`config.mk`:
```
export PLATFORM = asap7
export DESIGN_NAME = imem_fetch_ctrl
export DESIGN_NICKNAME = d
export VERILOG_FILES = /design/src/rtl/imem_pkg.sv /design/src/rtl/fetch_skid_buf.sv /design/src/rtl/imem_fetch_ctrl.sv
export SDC_FILE = /design/constraint.sdc
export NUM_CORES = 1
export LEC_CHECK = 0
export ABC_AREA = 1
export BUFFER_PORTS_ARGS = -buffer_cell BUFx3_ASAP7_75t_R
export CORE_MARGIN = 1
export CORE_UTILIZATION = 40
export CORNER = BC
export DETAILED_ROUTE_END_ITERATION = 7
export RECOVER_POWER = 100
export SYNTH_ARGS = -nofsm -noshare
export SYNTH_HDL_FRONTEND = slang
export SYNTH_SLANG_ARGS = --single-unit
```
`constraint.sdc`:
```
# times in ps, capacitances in fF
create_clock -name clk -period 340 [get_ports clk]
set_input_delay 17 -clock clk [delete_from_list [all_inputs] [get_ports clk]]
set_output_delay 17 -clock clk [all_outputs]
set_load 3 [all_outputs]
```
`src/rtl/imem_pkg.sv`:
```
`default_nettype none
// ============================================================================
//  imem_pkg
//  Shared fetch-path types and defaults common to imem_fetch_ctrl and instr_mem.
//  Rev 1.0
// ============================================================================
package imem_pkg;

    localparam int unsigned C_ADDR_WIDTH = 8;
    localparam int unsigned C_DATA_WIDTH = 12;
    localparam int unsigned C_RESET_PC   = 0;

    typedef enum logic [1:0] {
        ST_IDLE   = 2'd0,
        ST_RUN    = 2'd1,
        ST_DRAIN  = 2'd2,
        ST_HALTED = 2'd3
    } fetch_state_t;

endpackage
`default_nettype wire

```
`src/rtl/fetch_skid_buf.sv`:
```
`default_nettype none
// ============================================================================
//  fetch_skid_buf
//  Two-entry {pc, instr} FIFO; slot 0 is the registered head seen by decode.
//  Rev 1.0
// ============================================================================
module fetch_skid_buf #(
    parameter int unsigned ADDR_WIDTH = 8,
    parameter int unsigned DATA_WIDTH = 12
) (
    input  logic                  clk,
    input  logic                  rst_n,
    input  logic                  i_flush,
    input  logic                  i_push,
    input  logic [ADDR_WIDTH-1:0] i_pc,
    input  logic [DATA_WIDTH-1:0] i_instr,
    input  logic                  i_ready,
    output logic                  o_valid,
    output logic [ADDR_WIDTH-1:0] o_pc,
    output logic [DATA_WIDTH-1:0] o_instr,
    output logic                  o_can_push,
    output logic [1:0]            o_count
);

    logic [ADDR_WIDTH-1:0] r_pc0, r_pc1;
    logic [DATA_WIDTH-1:0] r_instr0, r_instr1;
    logic [1:0]            r_count;
    logic                  w_pop;
    logic                  w_push;

    assign o_valid    = (r_count != 2'd0);
    assign w_pop      = o_valid & i_ready;
    assign o_can_push = (r_count != 2'd2) | w_pop;
    assign w_push     = i_push & o_can_push;
    assign o_pc       = r_pc0;
    assign o_instr    = r_instr0;
    assign o_count    = r_count;

    always_ff @(posedge clk) begin
        if (!rst_n) begin
            r_count  <= 2'd0;
            r_pc0    <= '0;
            r_pc1    <= '0;
            r_instr0 <= '0;
            r_instr1 <= '0;
        end else if (i_flush) begin
            r_count <= 2'd0;
        end else begin
            unique case ({w_push, w_pop})
                2'b01: begin
                    r_pc0    <= r_pc1;
                    r_instr0 <= r_instr1;
                    r_count  <= r_count - 2'd1;
                end
                2'b10: begin
                    if (r_count == 2'd0) begin
                        r_pc0    <= i_pc;
                        r_instr0 <= i_instr;
                    end else begin
                        r_pc1    <= i_pc;
                        r_instr1 <= i_instr;
                    end
                    r_count <= r_count + 2'd1;
                end
                2'b11: begin
                    // Simultaneous push/pop: incoming word lands behind whatever survives the pop.
                    if (r_count == 2'd1) begin
                        r_pc0    <= i_pc;
                        r_instr0 <= i_instr;
                    end else begin
                        r_pc0    <= r_pc1;
                        r_instr0 <= r_instr1;
                        r_pc1    <= i_pc;
                        r_instr1 <= i_instr;
                    end
                end
                default: ;
            endcase
        end
    end

endmodule
`default_nettype wire

```
`src/rtl/imem_fetch_ctrl.sv`:
```
`default_nettype none
// ============================================================================
//  imem_fetch_ctrl
//  Fetch PC sequencer with redirect, halt/drain control and prefetch buffer.
//  Rev 1.0
// ============================================================================
module imem_fetch_ctrl
    import imem_pkg::*;
#(
    parameter int unsigned ADDR_WIDTH = C_ADDR_WIDTH,
    parameter int unsigned DATA_WIDTH = C_DATA_WIDTH,
    parameter int unsigned RESET_PC   = C_RESET_PC
) (
    input  logic                  clk,
    input  logic                  rst_n,
    input  logic                  fetch_en,
    output logic [ADDR_WIDTH-1:0] imem_addr,
    input  logic [DATA_WIDTH-1:0] imem_instr,
    output logic                  out_valid,
    input  logic                  out_ready,
    output logic [DATA_WIDTH-1:0] out_instr,
    output logic [ADDR_WIDTH-1:0] out_pc,
    input  logic                  redirect_valid,
    input  logic [ADDR_WIDTH-1:0] redirect_pc,
    input  logic                  halt_req,
    output logic                  halted
);

    localparam logic [ADDR_WIDTH-1:0] C_PC_INIT = RESET_PC[ADDR_WIDTH-1:0];

    fetch_state_t          r_state, w_state_next;
    logic [ADDR_WIDTH-1:0] r_fetch_pc;
    logic                  w_push;
    logic                  w_can_push;
    logic                  w_drained;
    logic [1:0]            w_count;

    // Empty after this edge, accounting for a pop happening right now.
    assign w_drained = (w_count == 2'd0) | ((w_count == 2'd1) & out_valid & out_ready);

    always_ff @(posedge clk) begin
        if (!rst_n) begin
            r_state <= ST_IDLE;
        end else begin
            r_state <= w_state_next;
        end
    end

    always_comb begin
        w_state_next = r_state;
        w_push       = 1'b0;
        unique case (r_state)
            ST_IDLE: begin
                if (!redirect_valid) begin
                    if (halt_req)      w_state_next = ST_HALTED;
                    else if (fetch_en) w_state_next = ST_RUN;
                end
            end
            ST_RUN: begin
                if (!redirect_valid) begin
                    w_push = w_can_push;
                    if (halt_req) w_state_next = ST_DRAIN;
                end
            end
            ST_DRAIN: begin
                if (redirect_valid || w_drained) w_state_next = ST_HALTED;
            end
            ST_HALTED: begin
                if (!redirect_valid && !halt_req && fetch_en) w_state_next = ST_RUN;
            end
            default: w_state_next = ST_IDLE;
        endcase
    end

    always_ff @(posedge clk) begin
        if (!rst_n) begin
            r_fetch_pc <= C_PC_INIT;
        end else if (redirect_valid) begin
            r_fetch_pc <= redirect_pc;
        end else if (w_push) begin
            r_fetch_pc <= r_fetch_pc + 1'b1;
        end
    end

    fetch_skid_buf #(
        .ADDR_WIDTH (ADDR_WIDTH),
        .DATA_WIDTH (DATA_WIDTH)
    ) u_buf (
        .clk        (clk),
        .rst_n      (rst_n),
        .i_flush    (redirect_valid),
        .i_push     (w_push),
        .i_pc       (r_fetch_pc),
        .i_instr    (imem_instr),
        .i_ready    (out_ready),
        .o_valid    (out_valid),
        .o_pc       (out_pc),
        .o_instr    (out_instr),
        .o_can_push (w_can_push),
        .o_count    (w_count)
    );

    assign imem_addr = r_fetch_pc;
    assign halted    = (r_state == ST_HALTED);

endmodule
`default_nettype wire

```
==> impl_metrics.env, run 1 <==
export IMPL_cts_setup_buffers=0
export IMPL_max_slew_margin_pct=59.4
export IMPL_p_sw_uw=288
export IMPL_r2r_cells=9
export IMPL_hold_viol_final=0
export IMPL_cts_root_buf="BUFx2"
export IMPL_fmax_ghz=3.62
export IMPL_rsz0062_at_grt="no"
export IMPL_place_congestion=0.508
export IMPL_yosys_area_share_xor_xnor_pct=1.61
export IMPL_syn_inst=316
export IMPL_cp_end_kind="flip-flop"
export IMPL_grt_pass1_wl_um=1270
export IMPL_synthAdderAreaFrac_pct=0
export IMPL_slew_viol_final=0
export IMPL_yosys_area_share_simple_pct=18.0
export IMPL_drcViolationCount=0
export IMPL_crit_chain="INVx1 -> NAND2x1 -> OAI21x1 -> NOR2x2 -> INVx1 -> AOI21x1 -> BUFx2 -> OR2x2 -> AOI21x1"
export IMPL_track_usage_pct=6.59
export IMPL_hold_class="input pin to flip-flop"
export IMPL_slowest_delay_ps=51
export IMPL_yosysTopAreaCell="DFFHQNx1"
export IMPL_clock_sinks=52
export IMPL_drive_gt1_share_pct=38.4
export IMPL_power_density_mw_per_mm2=16000
export IMPL_internal_power_uw=496
export IMPL_holdCritStartpoint="imem_instr[4]"
export IMPL_dp_slack_ps=104
export IMPL_ctsResizeCount=0
export IMPL_min_period_ps=276
export IMPL_timing_final_ws_setup_ps=64.1
export IMPL_clock_latency_ps=44
export IMPL_yosysMostFrequentCell="DFFHQNx1"
export IMPL_hpwl_um=524
export IMPL_clk_pin_slew_worst_paths_ps=36
export IMPL_totalWireLength_um=753
export IMPL_cts_tree="built"
export IMPL_cts_buffers_inserted=5
export IMPL_synth_top_cell_area_share_pct=37.9
export IMPL_synth_compound_area_share_pct=31.8
export IMPL_die_height_um=12.0
export IMPL_synth_comb_area_leader="compound AO/OA/AOI/OAI gates"
export IMPL_yosysUniqueCellTypes=29
export IMPL_synth_common_cells="DFFHQNx1 (52), AOI21x1 (49), INVx1 (45)"
export IMPL_crit_type="flip-flop to flip-flop"
export IMPL_worstPathRequired_ps=373
export IMPL_row_count=36
export IMPL_initial_core_util_pct=41.4
export IMPL_worstPathMaxFanout=28
export IMPL_irDropWorstVdd_mv=4.86
export IMPL_maxCapViolations=0
export IMPL_timing_rr_start="u_buf.o_count[1]"
export IMPL_async_reset_ff_share_pct=0
export IMPL_synthTopCellsByArea="DFFHQNx1 (38%), AOI21x1 (14%), NAND2x1 (9.2%)"
export IMPL_synth_top_flop_cell="DFFHQNx1"
export IMPL_avgSynthCellArea_um2=0.126
export IMPL_crit_path_start_kind="flip-flop"
export IMPL_final_antenna_net_count=0
export IMPL_critical_path_slowest_cell="DFFHQNx1"
export IMPL_arrival_ps=309
export IMPL_utilization_pct=50.6
export IMPL_placed_area_um2=45.4
export IMPL_syn_cell_area_um2=40.0
export IMPL_stdcell_count=478
export IMPL_p_leak_nw=28.6
export IMPL_p_seq_share_pct=40.8
export IMPL_reg2reg_slack_ps=64
export IMPL_synth_nets=342
export IMPL_hold_end="u_buf.r_instr1[4]"
export IMPL_grt_ovfl_total=0
export IMPL_via_per_inst=6.05
export IMPL_syn2layout_area_growth_pct=22.4
export IMPL_cts_buffer_depth=2
export IMPL_yosysSeqAreaShare_pct=37.9
export IMPL_worst_pin_slew_ps=130
export IMPL_holdPathStages=3
export IMPL_antenna_diode_count=0
export IMPL_first_pass_iters=3
export IMPL_p_sw_share_pct=36.8
export IMPL_final_area_um2=48.9
export IMPL_grt_pass1_vias=2860
export IMPL_p_comb_share_pct=38.7
export IMPL_core_um2=96.6
export IMPL_dp_cells=430
export IMPL_status="completed"
export IMPL_ios=56
export IMPL_io_buffers=55
export IMPL_initialDrtViolationCount=73
export IMPL_ctsHoldBuffers=40
export IMPL_cts_max_level=2
export IMPL_die_w_um=12.0
export IMPL_ys_seq_elements=52
export IMPL_post_route_period_util_pct=81.1
export IMPL_final_nets=431
export IMPL_finClkSkew_ps=4.67
export IMPL_reg2reg_to="u_buf.o_pc[0]"
export IMPL_avgRoutedWirePerCell_um=1.58
export IMPL_via_count=2890
export IMPL_grt_max_degree=41
export IMPL_setup_violations=0
export IMPL_ys_warn_count=1
export IMPL_setup_tns_ps=0
export IMPL_p_clk_share_pct=20.4
export IMPL_die_area_um2=144
## sequential cells by signal (all words and copies together) (netlist names)
signal	cells
imem_addr	8
r_state	2
u_buf.r_instr1	12
u_buf.o_pc	8
u_buf.r_pc1	8
u_buf.o_count	2
u_buf.o_instr	12
## power by group through the flow
stage	clock, mW	combinational [mW]	sequential [mW]
5_1_grt	0.169	0.321	0.323
3_5_place_dp	0	0.308	0.331
3_3_place_gp	0	0.307	0.330
2_1_floorplan	0	0.257	0.327
6_report	0.160	0.304	0.320
4_1_cts	0.162	0.319	0.321
## worst max path at each step
| stage | slack [ps] | from | endpoint | cells past startpoint |
|---|---|---|---|---|
| after global placement | 103 | u_buf.o_count[1] | u_buf.o_pc[0] | 9 |
| after floorplan | 134 | r_state[1] | u_buf.o_instr[10] | 10 |
| final | 64 | u_buf.o_count[1] | u_buf.o_pc[0] | 9 |
| after global routing | 50 | u_buf.o_count[1] | u_buf.o_pc[0] | 9 |
| after detailed placement | 104 | u_buf.o_count[1] | u_buf.o_pc[0] | 9 |
| after CTS | 101 | u_buf.o_count[1] | u_buf.o_pc[0] | 9 |
## per-layer routing
metal  global-route usage, %  up-vias  routed length (um)
M1                         -     1209                   -
M7                         0        -                   0
M2                      15.0     1530                 323
M4                      2.12       34                  50
M6                         0        0                   0
M5                      1.99        0                  24
M3                      13.0      117                 354
## cell type report
cell class	instances	area, um^2
Multi-Input combinational cell	196	20.5
Sequential cell	52	15.2
Tap cell	72	2.10
Inverter	51	2.27
Clock buffer	7	1.04
Timing Repair Buffer	99	7.71
Clock inverter	1	0.0729
Fill cell	549	47.7
## critical path, delay by kind of cell, from the launching register on
kind            cells  cell delay, ps
compound gates      3              51
buf+inv             3             100
flops               1              51
simple gates        3              56
## cells by family (layout without fill, tap and decap cells)
logic type / count (synthesis) / count (layout)
flip-flops: 52 / 52
buffers and inverters: 68 / 158
AND/OR/NAND/NOR: 77 / 77
AO/OA/AOI/OAI: 115 / 115
XOR/XNOR: 4 / 4
## through the flow
| stage | hold WS, ps | total power [mW] |
|---|---|---|
| 6_report | 2.81 | 0.784 |
| 5_1_grt | 0.689 | 0.812 |
| 4_1_cts | 1.22 | 0.803 |
| 3_5_place_dp | 32.4 | 0.639 |
| 3_3_place_gp | 32.2 | 0.637 |
| 2_1_floorplan | 19.3 | 0.584 |
## placed cells by master, fill, tap and decap left out
cell type,n
OR4x1,2
AND3x1,1
NOR3x1,2
AND2x2,4
AOI22x1,2
BUFx2,74
OR2x2,8
BUFx6f,1
INVx3,1
AO22x1,3
BUFx3,29
NAND3x1,2
XOR2x2,3
BUFx24,1
INVx1,50
NOR2x1,13
OAI21x1,7
OA211x2,21
INVx4,1
NOR2x2,2
AOI21x1,49
NAND2x1,42
AO32x1,1
OR2x4,1
DFFHQNx1,52
OA21x2,8
XNOR2x2,1
BUFx12,1
AO21x1,24
(Power assumes the default switching activity.)
==> run 2: changes to the inputs <==
==> constraint.sdc (replaced) <==
# times in ps, capacitances in fF
create_clock -name clk -period 260 [get_ports clk]
set_input_delay 13 -clock clk [delete_from_list [all_inputs] [get_ports clk]]
set_output_delay 13 -clock clk [all_outputs]
set_load 3 [all_outputs]
==> run 2 against run 1 <==
Clock skew decreased by 0.95 ps. Critical path type unchanged. Sequential cell count unchanged. First-iteration DRC count decreased by 40%. Highest routed layer unchanged. Power increased by 29%.
==> impl_metrics.env, run 2 (synthesis gave the netlist of run 1 again) <==
export IMPL_layout_common_cells="BUFx2 (78), DFFHQNx1 (52), INVx1 (49), AOI21x1 (49), NAND2x1 (42)"
export IMPL_cts_setup_buffers=0
export IMPL_p_clk_share_pct=18.8
export IMPL_status="completed"
export IMPL_via_per_inst=5.98
export IMPL_worstPathMaxFanout=40
export IMPL_core_um2=96.6
export IMPL_grt_max_degree=41
export IMPL_hold_viol_final=0
export IMPL_place_congestion=0.505
export IMPL_clock_sinks=52
export IMPL_p_sw_uw=373
export IMPL_power_density_mw_per_mm2=20500
export IMPL_dp_slack_ps=36.0
export IMPL_irDropWorstVdd_mv=5.51
export IMPL_totalWireLength_um=747
export IMPL_rsz0062_at_grt="no"
export IMPL_crit_type="flip-flop to flip-flop"
export IMPL_worst_pin_slew_ps=101
export IMPL_internal_power_uw=639
export IMPL_arrival_ps=274
export IMPL_register_area_um2=15.2
export IMPL_ios=56
export IMPL_cts_buffer_depth=2
export IMPL_grt_pass1_wl_um=1270
export IMPL_fillers=567
export IMPL_setup_tns_ps=0
export IMPL_die_w_um=12.0
export IMPL_slew_viol_final=0
export IMPL_first_pass_iters=4
export IMPL_p_comb_share_pct=40.0
export IMPL_grt_pass1_vias=2818
export IMPL_final_area_um2=49.4
export IMPL_avgRoutedWirePerCell_um=1.54
export IMPL_die_area_um2=144
export IMPL_final_antenna_net_count=0
export IMPL_setup_violations=0
export IMPL_worstPathRequired_ps=294
export IMPL_initial_core_util_pct=41.4
export IMPL_post_route_period_util_pct=92.5
export IMPL_min_period_ps=241
export IMPL_layout_commonest_cell="BUFx2"
export IMPL_hold_worst_slack_ps=1.49
export IMPL_final_nets=437
export IMPL_row_count=36
export IMPL_wl_m2_um=314
export IMPL_maxCapViolations=0
export IMPL_crit_path_start_kind="flip-flop"
export IMPL_p_seq_share_pct=41.2
export IMPL_p_sw_share_pct=36.8
export IMPL_clk_pin_slew_worst_paths_ps=34
export IMPL_timing_final_ws_setup_ps=19.5
export IMPL_die_height_um=12.0
export IMPL_hold_class="input pin to flip-flop"
export IMPL_track_usage_pct=6.55
export IMPL_grt_ovfl_total=0
export IMPL_m4_length_um=54
export IMPL_initialDrtViolationCount=44
export IMPL_wl_m3_um=356
export IMPL_placed_area_um2=45.8
export IMPL_finClkSkew_ps=3.72
export IMPL_syn2layout_area_growth_pct=23.5
export IMPL_top_layer="M5"
export IMPL_cts_root_buf="BUFx2"
export IMPL_via_count=2894
export IMPL_clock_latency_ps=42
export IMPL_fmax_ghz=4.16
export IMPL_cts_buffers_inserted=5
export IMPL_p_leak_nw=29.2
export IMPL_cts_max_level=2
export IMPL_cts_tree="built"
export IMPL_antenna_diode_count=0
export IMPL_drcViolationCount=0
export IMPL_drive_gt1_share_pct=39.3
export IMPL_cp_end_kind="flip-flop"
export IMPL_utilization_pct=51.1
export IMPL_hpwl_um=528
export IMPL_max_slew_margin_pct=68.4
export IMPL_multi_input_area_um2=20.5
export IMPL_io_buffers=55
## run 2: worst paths after layout
kind | cells past startpoint | startpoint | slack [ps] | endpoint
max | 8 | r_state[1] | 19 | u_buf.r_pc1[2]
min | 2 | rst_n | 1 | imem_addr[3]
max reg2reg | 8 | r_state[1] | 19 | u_buf.r_pc1[2]
min reg2reg | 2 | u_buf.o_pc[3] | 46 | u_buf.o_pc[3]
## run 2: critical path: stages, from the launching register on
cell and delay (ps):
DFFHQNx1 61, INVx4 11, NOR2x1 15, OAI21x1 27, INVx1 18, NAND2x1 8, BUFx3 36, NAND2x1 18
OA211x2 22
## run 2: power by group through the flow
stage          registers (mW)  logic [mW]  clock network (mW)
2_1_floorplan           0.428       0.336                   0
3_3_place_gp            0.431       0.408                   0
3_5_place_dp            0.432       0.410                   0
4_1_cts                 0.419       0.426               0.193
5_1_grt                 0.420       0.427               0.200
6_report                0.417       0.405               0.190
## run 2: through the flow
| stage | std cells | total power [mW] |
|---|---|---|
| global placement | 432 | 0.839 |
| finish | 484 | 1.01 |
| detailed placement | 432 | 0.842 |
| global route | 484 | 1.05 |
| CTS | 483 | 1.04 |
| floorplan | 316 | 0.764 |
## run 2: area by class of cell
cell class / count / area share (%)
inverters: 51 / 4.70
well taps: 72 / 4.25
clock buffers: 8 / 2.01
multi-input cells: 196 / 41.5
repair buffers: 105 / 16.8
flip-flops and latches: 52 / 30.7
## run 2: what timing repair did
| action | in CTS | in global routing |
|---|---|---|
| endpoints found under the setup margin | 0 | 0 |
| hold endpoints to repair | 32 | 1 |
| hold buffers | 43 | 1 |
| resized for setup | 0 | 0 |
## run 2: per-layer routing
metal / up-vias / track usage (%)
M1: 1221 / -
M2: 1526 / 14.7
M3: 118 / 12.9
M4: 29 / 2.39
M5: 0 / 1.85
M6: 0 / 0
M7: - / 0
